File: src/rtl/mux4_rr_arbiter.sv
// Round-robin arbiter sharing one 4:1 data mux among four requesters, with burst capping.
// Optional stall watchdog enabled by defining MUX_ARB_TIMEOUT_EN.
module mux4_rr_arbiter #(
  parameter int DW        = 8,
  parameter int MAX_BURST = 4,
  parameter int TIMEOUT   = 16
) (
  input  logic            clk,
  input  logic            rst_n,
  input  logic [3:0]      req,
  input  logic [4*DW-1:0] in_data,
  output logic [3:0]      gnt,
  output logic [1:0]      sel,
  output logic            out_valid,
  output logic [DW-1:0]   out_data,
  input  logic            out_ready,
  output logic            busy
`ifdef MUX_ARB_TIMEOUT_EN
  ,
  output logic            timeout_err
`endif
);

  typedef enum logic {IDLE = 1'b0, GRANT = 1'b1} state_t;

  localparam logic [7:0] LAST_BEAT = 8'(MAX_BURST - 1);

  state_t     r_state, w_state_nxt;
  logic [3:0] r_gnt, w_gnt_nxt;
  logic [1:0] r_sel, w_sel_nxt;
  logic [1:0] r_ptr, w_ptr_nxt;
  logic [7:0] r_beat_cnt, w_beat_cnt_nxt;

  logic [1:0] w_pick;
  logic       w_found;
  logic       w_valid;
  logic       w_beat;
  logic       w_last_beat;
  logic       w_timeout;
  logic       w_release;

  assign w_valid     = (r_state == GRANT) & req[r_sel];
  assign w_beat      = w_valid & out_ready;
  assign w_last_beat = w_beat & (r_beat_cnt == LAST_BEAT);
  assign w_release   = (r_state == GRANT) & (~req[r_sel] | w_last_beat | w_timeout);

`ifdef MUX_ARB_TIMEOUT_EN
  localparam int SW = (TIMEOUT < 2) ? 1 : $clog2(TIMEOUT + 1);
  localparam logic [SW-1:0] STALL_LAST = SW'(TIMEOUT - 1);

  logic [SW-1:0] r_stall_cnt, w_stall_cnt_nxt;
  logic          r_timeout_err;
  logic          w_stall;

  assign w_stall         = w_valid & ~out_ready;
  assign w_timeout       = w_stall & (r_stall_cnt == STALL_LAST);
  assign w_stall_cnt_nxt = (w_stall & ~w_release) ? r_stall_cnt + SW'(1) : '0;

  // The error flag is registered off the release edge, so it pulses during the bubble.
  always_ff @(posedge clk or negedge rst_n) begin
    if (!rst_n) begin
      r_stall_cnt   <= '0;
      r_timeout_err <= 1'b0;
    end else begin
      r_stall_cnt   <= w_stall_cnt_nxt;
      r_timeout_err <= w_timeout;
    end
  end

  assign timeout_err = r_timeout_err;
`else
  assign w_timeout = 1'b0;
`endif

  // Rotating priority: first requester after the last-granted index, wrapping back to it.
  always_comb begin
    w_pick  = '0;
    w_found = 1'b0;
    for (int i = 1; i <= 4; i++) begin
      if (!w_found && req[2'(r_ptr + 2'(i))]) begin
        w_pick  = 2'(r_ptr + 2'(i));
        w_found = 1'b1;
      end
    end
  end

  // NOTE: every next-state signal is defaulted to its current value first, so no path
  // through the case leaves it unassigned and no latch is inferred.
  always_comb begin
    w_state_nxt    = r_state;
    w_gnt_nxt      = r_gnt;
    w_sel_nxt      = r_sel;
    w_ptr_nxt      = r_ptr;
    w_beat_cnt_nxt = r_beat_cnt;
    case (r_state)
      IDLE: begin
        if (w_found) begin
          w_state_nxt    = GRANT;
          w_sel_nxt      = w_pick;
          w_gnt_nxt      = 4'b0001 << w_pick;
          w_beat_cnt_nxt = '0;
        end
      end
      GRANT: begin
        if (w_release) begin
          w_state_nxt    = IDLE;
          w_gnt_nxt      = '0;
          w_ptr_nxt      = r_sel;
          w_beat_cnt_nxt = '0;
        end else if (w_beat) begin
          w_beat_cnt_nxt = r_beat_cnt + 8'd1;
        end
      end
      default: w_state_nxt = IDLE;
    endcase
  end

  // NOTE: state registers use non-blocking assignments so all flops update together
  // from values sampled before the edge.
  always_ff @(posedge clk or negedge rst_n) begin
    if (!rst_n) begin
      r_state    <= IDLE;
      r_gnt      <= '0;
      r_sel      <= '0;
      r_ptr      <= 2'd3;
      r_beat_cnt <= '0;
    end else begin
      r_state    <= w_state_nxt;
      r_gnt      <= w_gnt_nxt;
      r_sel      <= w_sel_nxt;
      r_ptr      <= w_ptr_nxt;
      r_beat_cnt <= w_beat_cnt_nxt;
    end
  end

  assign gnt       = r_gnt;
  assign sel       = r_sel;
  assign busy      = (r_state == GRANT);
  assign out_valid = w_valid;
  assign out_data  = in_data[r_sel*DW +: DW];

endmodule

File: config.mk
export PLATFORM = ihp-sg13g2
export DESIGN_NAME = mux4_rr_arbiter
export DESIGN_NICKNAME = d
export VERILOG_FILES = /design/src/rtl/mux4_rr_arbiter.sv
export SDC_FILE = /design/constraint.sdc
export NUM_CORES = 1
export LEC_CHECK = 0
export BUFFER_PORTS_ARGS = -buffer_cell sg13g2_buf_4
export CORE_MARGIN = 17
export CORE_UTILIZATION = 49
export DETAILED_ROUTE_END_ITERATION = 16
export PLACE_DENSITY = 0.81
export SYNTH_ARGS = -nofsm -noshare
export SYNTH_HDL_FRONTEND = slang
export SYNTH_SLANG_ARGS = --single-unit
File: constraint.sdc
create_clock -name clk -period 1.4 [get_ports clk]
set_input_delay 0.28 -clock clk [delete_from_list [all_inputs] [get_ports clk]]
set_output_delay 0.28 -clock clk [all_outputs]
set_load 0.02 [all_outputs]
Yosys cells after proc, flatten, opt, wreduce, memory -nomap -nowiden
Cells that the tools add are included.
- $add $sub $neg: 4
- order comparisons: 5
- equality and inequality tests: 4
- shift operators: 2
- multiplexer cells: 28
- bitwise gates (word level): 7
- reduce and logical (&&, ||, !) cells: 10
- operator list (cell ; number):
    $shiftx A32 B6 Y8 ; 1
    $mux W8 ; 3
    $pmux W8 S2 ; 1
    $lt A2 B3 Y1 const B ; 5
    $mux W1 ; 11
    $bmux W1 S2 ; 5
    $add A8 B1 Y8 const B ; 1
    $eq A8 B2 Y1 const B ; 1
    $mux W2 ; 4
    $mux W4 ; 2
    $pmux W4 S2 ; 1
    $reduce_and A2 Y1 ; 4
    $add A2 B2 Y2 const B ; 2
    $and A1 B1 Y1 ; 4
    $shl A1 B2 Y4 const A ; 1
    $logic_and A1 B1 Y1 ; 3
    $logic_not A1 Y1 ; 3
    $ne A3 B1 Y1 const B ; 1
    $add A2 B1 Y2 const B ; 1
    $ne A2 B1 Y1 const B ; 1
    $ne A2 B2 Y1 const B ; 1
    $not A1 Y1 ; 2
    $pmux W1 S2 ; 1
    $or A1 B1 Y1 ; 1
- register bits after elaboration: 17
- bits of input ports: 39
- output and inout bits: 16
- word-level logic and storage cells: 65

Longest topological paths before layout
Gate-level depths: netlist of run 1.
- word-level depth: 16
- mapped depth: 6
- depth with buffers taken out: 5

Least setup slack after synthesis of run 1
OpenSTA, ideal clock, no wires.
- kind: reg2out
- start point: reg r_sel[0] (netlist: sel[0])
- end point: out out_data[0]
- arrival time: 803 ps
- required time: 1120 ps
- setup slack: 317 ps
- cell stages (with the launch flop): 3
- path buffers: 1
- path through: dfrbpq_1 -> buf_2 -> mux4_1
- word-level cells in the longest chain between the ends: 1
- ends and longest elaborated chain (item ; RTL line ; source):
    start: declaration ; 30 ; logic [1:0] r_sel, w_sel_nxt;
    start signal: assignment ; 130 ; r_sel <= w_sel_nxt;
    $shiftx A32 B6 Y8 ; 140 ; assign out_data = in_data[r_sel*DW +: DW];
    end: declaration ; 15 ; output logic [DW-1:0] out_data,
Every way passes these cells.

Final worst setup path of run 1
- start point: reg r_sel[1] (netlist: sel[1])
- end point: out out_data[3]
Same word-level chain as after synthesis.

==> reports/results.txt, run 1 <==
Vias/cell = 5.84
Die ar. = 0.00973 mm²
Overall routing resource usage = 7.15%
Final Hold Violating Endpoints = 0
Fraction of the mapped netlist area in simple logic gates = 23.9%
Data arrival time at the worst-slack endpoint = 990 ps
Wire length reported by the detailed router = 4.78 mm
Post-route ant nets = 0
Metal4 Use GR = 0.102%
Post-cts hold buffer count = 0
Worst clock skew = 15.8 ps
Non-filler cells in the finished layout = 186
Cells after Synth = 119
Growth of design area from synthesis to finish = 43.8%
Chip Width = 98.7 µm
Vias after detailed routing = 1086
First-pass GRT wire length = 7.35 mm
F_max = 0.788 GHz
Number of antenna violations at the first check in global routing = 0
Worst IR Drop VDD = 7.83 mV
Remaining max-slew budget at the tightest pin = 89.8%
Run status = finished clean
Buffer cell driving the clock tree root = sg13g2_buf_2
Distinct cell type count of the synthesized netlist = 27
Largest family of logic cells by synthesized area = simple AND/OR/NAND/NOR gates
Register Area = 835 µm²
CTS tree = done
Post-route standard cell area excluding fillers = 0.00294 mm²
Multiplexer share of the synthesized area = 19.3%
Remaining routing DRC violations = 0
Area inside the core boundary = 0.00389 mm²
Kind of critical path = flop to output pin
Metal2 Usage GRT = 18.6%
Fraction of the mapped netlist area in compound gates = 12.2%
DP Cell Count = 176
Class of the worst hold path = input port to asynchronous set/reset pin
Clock latency on the worst-skew pair = 190 ps
Metal3 track demand over resource in global routing = 10.9%
Pins over their fanout limit = 0
Global routing's busiest layer = Metal2
Crit. End Element = output pin
Synth Area per Inst = 17.2 µm²
Total of endpoints with negative setup slack in the final report = 0
Summed instance area of the synthesized netlist = 0.00205 mm²
Initial standard-cell utilization of the core = 52.7%
Area after DPL = 0.00285 mm²
Flops & latches, synth = 17
Fill cell count = 155
Num CTS Buffers = 5
Number of buffers between clock root and the deepest sink = 2
Critical path startpoint category = flop
Required time at the endpoint of the critical path = 1120 ps
Clock period minus final worst setup slack = 1270 ps
Clock Pin Slew Worst Setup and Hold Paths = 70 ps
Number of placed I/O pins = 55
Number of buffers inserted by port buffering = 54
Routability congestion estimate from global placement = 0.567
Power Dens Cells = 792 mW/mm²
Static leakage = 86.3 nW
Tcrit/Tclk final = 90.7%
Via count of the first global-routing pass = 1086
Unrepaired setup endpoints after global routing = no
R2R depth = 6
HPWL after DPL = 4.01 mm
Count of warnings emitted by yosys = 1
Transition at the pin with the smallest max-transition slack = 257 ps
# rows = 16
Starting DRC count in detailed routing = 55
CTS Sinks = 17
Die Span Y = 98.7 µm
Seq/Total Area, Yosys = 40.7%
Fraction of layout cells with a size suffix above 1 = 36.0%
Antenna cells = 0
Number of tapcells = 0
Multi-input gate area = 0.00114 mm²
Net count of the finished layout = 224
Max cap viols = 0
CTS HTree Levels = 2
Detailed-route wire length per cell = 25.7 µm
Number of pins with negative max-slew slack in the final report = 0
Post-synthesis xor/xnor area fraction = 0%
Iteration count of the initial detailed-routing pass = 4
Overflow after GRT = 0
Maximum fanout along the worst path = 8
Syn_nets = 158
Fin Setup TNS = 0 ps
Largest net degree at the start of global routing = 9
metal layers:
metal | wire length [µm] | part of all wire (%) | vias to the layer above
Metal1 | - | - | 582
Metal2 | 2690 | 56 | 471
Metal3 | 2010 | 42 | 33
Metal4 | 89 | 1.9 | 0
Metal5 | 0 | 0 | -
registers in the layout, indices dropped and copies added, names as in the netlist:
register    cells
r_beat_cnt      8
gnt             4
r_ptr           2
sel             2
busy            1
power by group:
part | switching (mW) | internal, mW | total (mW)
combinational | 0.502 | 0.672 | 1.17
clock | 0.118 | 0.0775 | 0.195
sequential | 0.107 | 0.855 | 0.962
total | 0.727 | 1.60 | 2.33
layout by cell type (no fill, tap or decap), drive strengths merged, types with 4 or more instances in the layout:
cell | netlist | layout
nand2b | 5 | 5
o21ai | 14 | 14
dfrbpq | 17 | 17
nand2 | 12 | 12
nor2 | 5 | 5
inv | 9 | 12
a21oi | 8 | 8
or3 | 4 | 4
mux4 | 8 | 8
buf | 3 | 67
mux2 | 5 | 5
nor2b | 9 | 9
synth_stat cells (all sizes together):
cell | number | area [µm²]
nor3 | 2 | 18.1
dfrbpq | 17 | 833
and2 | 3 | 27.2
nand2b | 5 | 50.8
mux2 | 5 | 90.7
o21ai | 14 | 127
and4 | 2 | 29.0
and3 | 2 | 25.4
inv | 9 | 49.0
mux4 | 8 | 305
nor2b | 9 | 81.6
nand2 | 12 | 87.1
or3 | 4 | 50.8
nor2 | 5 | 36.3
a21o | 1 | 12.7
a22oi | 3 | 32.5
buf | 3 | 30.8
or2 | 3 | 27.2
nand4 | 1 | 10.9
nor4 | 2 | 32.7
nand3b | 1 | 12.7
a21oi | 8 | 78.0
worst paths after layout:
kind	from	to	slack, ps
setup / recovery	sel[1]	out_data[3]	130
hold reg to reg	gnt[0]	gnt[0]	310
setup reg to reg	sel[1]	r_beat_cnt[3]	160
hold / removal	rst_n	gnt[2]	280
min in group clk	gnt[0]	gnt[0]	310
max in group asynchronous	rst_n	r_beat_cnt[1]	820
cell type report:
| cell class | count | share of cell area (%) |
|---|---|---|
| multi-input cells | 90 | 38.6 |
| repair buffers | 62 | 29.3 |
| clock buffers | 5 | 1.54 |
| inverters | 9 | 1.66 |
| flip-flops and latches | 17 | 28.3 |
| clock inverters | 3 | 0.555 |
repair_timing:
action | 4_1_cts | 5_1_grt
gates resized for setup | 1 | 2
gates cloned | 0 | 0
pin swaps | 0 | 1
setup endpoints to repair | 2 | 3
setup buffers | 0 | 2
hold endpoints to repair | 0 | 0
worst max-delay path, cell delays in order (launching register included):
cell	delay, ps
sg13g2_dfrbpq_1	270
sg13g2_buf_1	240
sg13g2_mux4_1	190
sg13g2_buf_4	100
cells by family after synthesis:
family | Yosys count
compound gates | 26
simple gates | 51
mux | 13
flops | 17
buf+inv | 12
through the flow:
stage | hold slack (ps) | util (%) | total power [mW] | setup slack, ps
2_1_floorplan | 288 | - | 1.67 | 317
3_3_place_gp | 291 | 73.3 | 2.10 | 131
3_5_place_dp | 295 | 73.3 | 2.12 | 67.4
4_1_cts | 283 | 75.0 | 2.32 | 5.63
5_1_grt | 266 | 75.7 | 2.45 | 31.1
6_report | 282 | 75.7 | 2.33 | 131
No activity file was read; power rests on OpenSTA's default activity.
==> inputs of run 2 (changes only) <==
- GPL_TIMING_DRIVEN: unset -> 0
==> reports/results.txt, run 2 (synthesized netlist as in run 1, its figures left out) <==
Run status = finished clean
Remaining routing DRC violations = 0
Multi-input gate area = 0.00114 mm²
# rows = 16
Post-route ant nets = 0
Vias after detailed routing = 1147
Initial standard-cell utilization of the core = 52.7%
Final Hold Violating Endpoints = 0
DP Cell Count = 179
Number of pins with negative max-slew slack in the final report = 0
Fill cell count = 164
Kind of critical path = flop to output pin
Net count of the finished layout = 228
HPWL after DPL = 4.24 mm
Power Dens Cells = 791 mW/mm²
Overflow after GRT = 0
Buffer cell driving the clock tree root = sg13g2_buf_2
Top sig layer = Metal4
Detailed-route wire length per cell = 26.4 µm
Remaining max-slew budget at the tightest pin = 88.5%
Largest net degree at the start of global routing = 9
Worst clock skew = 8.89 ps
Crit. End Element = output pin
Total routed wire length on the Metal2 layer = 2.85 mm
Non-filler cells in the finished layout = 190
Commonest cells after routing, fill and taps aside = sg13g2_buf_4, sg13g2_dfrbpq_1, sg13g2_o21ai_1, sg13g2_inv_1, sg13g2_nand2_1
Iteration count of the initial detailed-routing pass = 4
Wire length reported by the detailed router = 5.02 mm
Detail Route Metal3 WL = 1.96 mm
Class of the worst hold path = flop to flop
F_max = 0.759 GHz
Antenna cells = 0
CTS tree = done
Worst IR Drop VDD = 7.63 mV
Max cap viols = 0
Transition at the pin with the smallest max-transition slack = 288 ps
Critical path startpoint category = flop
Number of buffers between clock root and the deepest sink = 2
Fraction of layout cells with a size suffix above 1 = 35.8%
Most common library cell in the layout ignoring fill and taps = sg13g2_buf_4
Tcrit/Tclk final = 94.1%
Die ar. = 0.00973 mm²
Largest delay contributor family on the critical path = flip-flops
Chip Width = 98.7 µm
Overall routing resource usage = 7.57%
First-pass GRT wire length = 7.78 mm
Routability congestion estimate from global placement = 0.572
Num CTS Buffers = 5
Clock Pin Slew Worst Setup and Hold Paths = 60 ps
R2R depth = 7
Flip-flop count of the largest register, all copies and words added = 8
Number of buffers inserted by port buffering = 54
Data arrival time at the worst-slack endpoint = 1040 ps
Pins over their fanout limit = 0
Routed length on Metal4 = 211 µm
Number of antenna violations at the first check in global routing = 0
Starting DRC count in detailed routing = 81
Ordered cell list for the critical path = mux2_1 > a22oi_1 > buf_1 > inv_1 > buf_4
Highest-delay cell along the critical path = sg13g2_dfrbpq_1
Vias/cell = 6.04
Number of cells on the critical path = 5
Maximum fanout along the worst path = 4
CTS HTree Levels = 2
Sum of buffers and inverters on the critical path = 3
Post-cts hold buffer count = 0
Via count of the first global-routing pass = 1154
Largest stage delay on the critical path = 240 ps
Total of endpoints with negative setup slack in the final report = 0
Most flop-heavy register = r_beat_cnt
Static leakage = 82.3 nW
Required time at the endpoint of the critical path = 1120 ps
Worst Hold Path Cells = 2
Worst Hold Slack = 314 ps
Clock latency on the worst-skew pair = 190 ps
Number of placed I/O pins = 55
Die Span Y = 98.7 µm
Growth of design area from synthesis to finish = 45.1%
Register Area = 835 µm²
Number of tapcells = 0
Clock period minus final worst setup slack = 1320 ps
CTS Sinks = 17
Area inside the core boundary = 0.00389 mm²
-- run 2: final cells by class --
| type | count | share of cell area (%) |
|---|---|---|
| clock buffers | 5 | 1.53 |
| repair buffers | 63 | 28.9 |
| inverters | 9 | 1.65 |
| flip-flops and latches | 17 | 28.1 |
| plain buffers | 3 | 1.04 |
| clock inverters | 3 | 0.549 |
| multi-input cells | 90 | 38.2 |
-- run 2: worst min-delay path, stage by stage, from the launching register on --
cell and delay (ps):
sg13g2_dfrbpq_1 190, sg13g2_inv_1 40, sg13g2_o21ai_1 60
-- run 2: worst paths after layout --
kind / start / endpoint / slack, ps
worst min-delay path: gnt[0] / gnt[0] / 310
worst max-delay path: sel[1] / out_valid / 80
worst max register to register: sel[1] / r_beat_cnt[2] / 90
worst min register to register: gnt[0] / gnt[0] / 310
max in group asynchronous: rst_n / gnt[1] / 620
min in group asynchronous: rst_n / r_ptr[1] / 470
-- run 2: metal layers --
layer	track usage [%]	vias up
Metal1	-	589
Metal2	21.0	518
Metal3	10.6	40
Metal4	0	0
Metal5	0	-
-- run 2: what timing repair did --
| item | in CTS | in global routing |
|---|---|---|
| endpoints found under the setup margin | 7 | 11 |
| endpoints found under the hold margin | 0 | 0 |
| pin swaps | 0 | 2 |
| gates resized for setup | 2 | 3 |
| setup buffers | 0 | 3 |
-- run 2: through the flow --
stage	power [mW]	worst slack [ps]	TNS, ps	area (µm²)	utilization [%]
3_5_place_dp	2.15	-0.527	-0.527	2880	73.9
4_1_cts	2.34	29.2	0	2940	75.7
2_1_floorplan	1.67	317	0	2050	-
6_report	2.35	82.5	0	2970	76.4
3_3_place_gp	2.10	200	0	2830	72.8
5_1_grt	2.48	-22.7	-59.2	2970	76.4
-- run 2: power breakdown --
group | total (mW) | switching [mW] | internal (mW)
Clock | 0.192 | 0.115 | 0.0775
Sequential | 0.953 | 0.0985 | 0.855
Combinational | 1.21 | 0.527 | 0.680
Total | 2.35 | 0.740 | 1.61
==> inputs of run 3 (changes only) <==
- CELL_PAD_IN_SITES_DETAIL_PLACEMENT: unset -> 0
- CELL_PAD_IN_SITES_GLOBAL_PLACEMENT: unset -> 1
- CORE_UTILIZATION: 49 -> 37
- PLACE_DENSITY: 0.81 -> unset
- PLACE_DENSITY_LB_ADDON: unset -> 0.1
==> reports/results.txt, run 3 (synthesized netlist as in run 1, its figures left out) <==
Routability congestion estimate from global placement = 0.548
Num CTS Buffers = 5
Vias/cell = 5.88
Vias after detailed routing = 1106
Final Hold Violating Endpoints = 0
Net count of the finished layout = 226
Number of tapcells = 0
Number of buffers between clock root and the deepest sink = 2
Tcrit/Tclk final = 91.5%
Area inside the core boundary = 0.00531 mm²
Crit. End Element = output pin
Worst IR Drop VDD = 3.96 mV
Detailed-route wire length per cell = 27.7 µm
Antenna cells = 0
Placement-stage worst setup slack = -5.28 ps
Clock Pin Slew Worst Setup and Hold Paths = 40 ps
Number of placed I/O pins = 55
Most common library cell in the layout ignoring fill and taps = sg13g2_buf_4
Number of buffers inserted by port buffering = 54
Critical path startpoint category = flop
Via count of the first global-routing pass = 1142
Overall routing resource usage = 6.32%
Internal power summed over all cells = 1.68 mW
CTS Sinks = 17
Post-cts hold buffer count = 0
Share of total power in sequential cells = 39.5%
Unrepaired setup endpoints after global routing = no
Largest delay contributor family on the critical path = buffers and inverters
Largest stage delay on the critical path = 240 ps
Highest-delay cell along the critical path = sg13g2_dfrbpq_1
Required time at the endpoint of the critical path = 1120 ps
Most flop-heavy register = r_beat_cnt
Run status = finished clean
CTS HTree Levels = 2
# rows = 19
Remaining max-slew budget at the tightest pin = 87.8%
Overflow after GRT = 0
Starting DRC count in detailed routing = 60
Die ar. = 0.0118 mm²
Ordered cell list for the critical path = buf_2 > buf_8 > mux4_1 > buf_4
Share of total power in combinational logic = 50.0%
Wire length reported by the detailed router = 5.20 mm
Post-route standard cell area excluding fillers = 0.00299 mm²
Power Dens Cells = 809 mW/mm²
Worst setup slack after layout = 120 ps
Pins over their fanout limit = 0
Chip Width = 108 µm
Buffer cell driving the clock tree root = sg13g2_buf_4
CTS tree = done
Commonest cells after routing, fill and taps aside = sg13g2_buf_4, sg13g2_dfrbpq_1, sg13g2_o21ai_1, sg13g2_inv_1, sg13g2_nand2_1
Clock period minus final worst setup slack = 1280 ps
Largest net degree at the start of global routing = 9
Sum of buffers and inverters on the critical path = 3
Switching power share of the total = 30.7%
Class of the worst hold path = input port to asynchronous set/reset pin
Total net switching power = 742 µW
Data arrival time at the worst-slack endpoint = 1000 ps
First-pass GRT wire length = 8.11 mm
Growth of design area from synthesis to finish = 46.0%
Static leakage = 171 nW
Max cap viols = 0
Total of endpoints with negative setup slack in the final report = 0
Iteration count of the initial detailed-routing pass = 4
Clock latency on the worst-skew pair = 180 ps
Part of the total power dissipated in the clock network = 10.5%
Fraction of layout cells with a size suffix above 1 = 35.1%
Kind of critical path = flop to output pin
Worst clock skew = 3.63 ps
Maximum fanout along the worst path = 8
Die Span Y = 108 µm
Pwr Total = 2.42 mW
Transition at the pin with the smallest max-transition slack = 307 ps
HPWL after DPL = 4.33 mm
Number of pins with negative max-slew slack in the final report = 0
Remaining routing DRC violations = 0
Initial standard-cell utilization of the core = 38.6%
F_max = 0.781 GHz
Area after DPL = 0.00287 mm²
Post-route ant nets = 0
Flip-flop count of the largest register, all copies and words added = 8
Number of antenna violations at the first check in global routing = 0
## run 3: layout make-up
| type | count | area, µm² |
|---|---|---|
| fillers | 281 | 2320 |
| plain buffers | 3 | 30.8 |
| clock inverters | 3 | 16.3 |
| multi-input cells | 90 | 1140 |
| clock buffers | 5 | 72.6 |
| repair buffers | 61 | 853 |
| inverters | 9 | 49.0 |
| flip-flops and latches | 17 | 833 |
## run 3: final timing paths
check	slack [ps]	cells past startpoint	to	from
max	120	4	out_data[5]	sel[0]
min	280	1	r_beat_cnt[1]	rst_n
max reg2reg	120	7	r_beat_cnt[2]	sel[1]
min reg2reg	300	2	gnt[0]	gnt[0]
max in group asynchronous	530	3	r_beat_cnt[0]	rst_n
min in group clk	300	2	gnt[0]	gnt[0]
## run 3: metal layers
layer   routed length [µm]  track usage (%)  part of all wire (%)  vias up
Metal1                   -                -                     -      586
Metal2                3090             17.8                    59      503
Metal3                2030             8.72                    39       17
Metal4                  78                0                   1.5        0
Metal5                   0                0                     0        -
## run 3: power by group through the flow
stage	combinational, mW	sequential, mW	clock, mW
after CTS	1.20	0.954	0.262
after floorplan	0.689	0.980	0
after global routing	1.29	0.970	0.283
after detailed placement	1.19	0.962	0
final	1.21	0.955	0.255
after global placement	1.16	0.954	0
## run 3: through the flow
stage	setup TNS, ps	hold WS [ps]	cells	utilization [%]
after global placement	0	291	173	53.3
after floorplan	0	288	119	-
after CTS	0	278	186	55.8
final	0	280	188	56.3
after detailed placement	-8.57	291	178	54.0
after global routing	0	272	188	56.3
## run 3: what timing repair did
item                       CTS  global route
pin swaps                    0             2
setup buffers                0             2
resized for setup            2             2
setup endpoints to repair    7            12
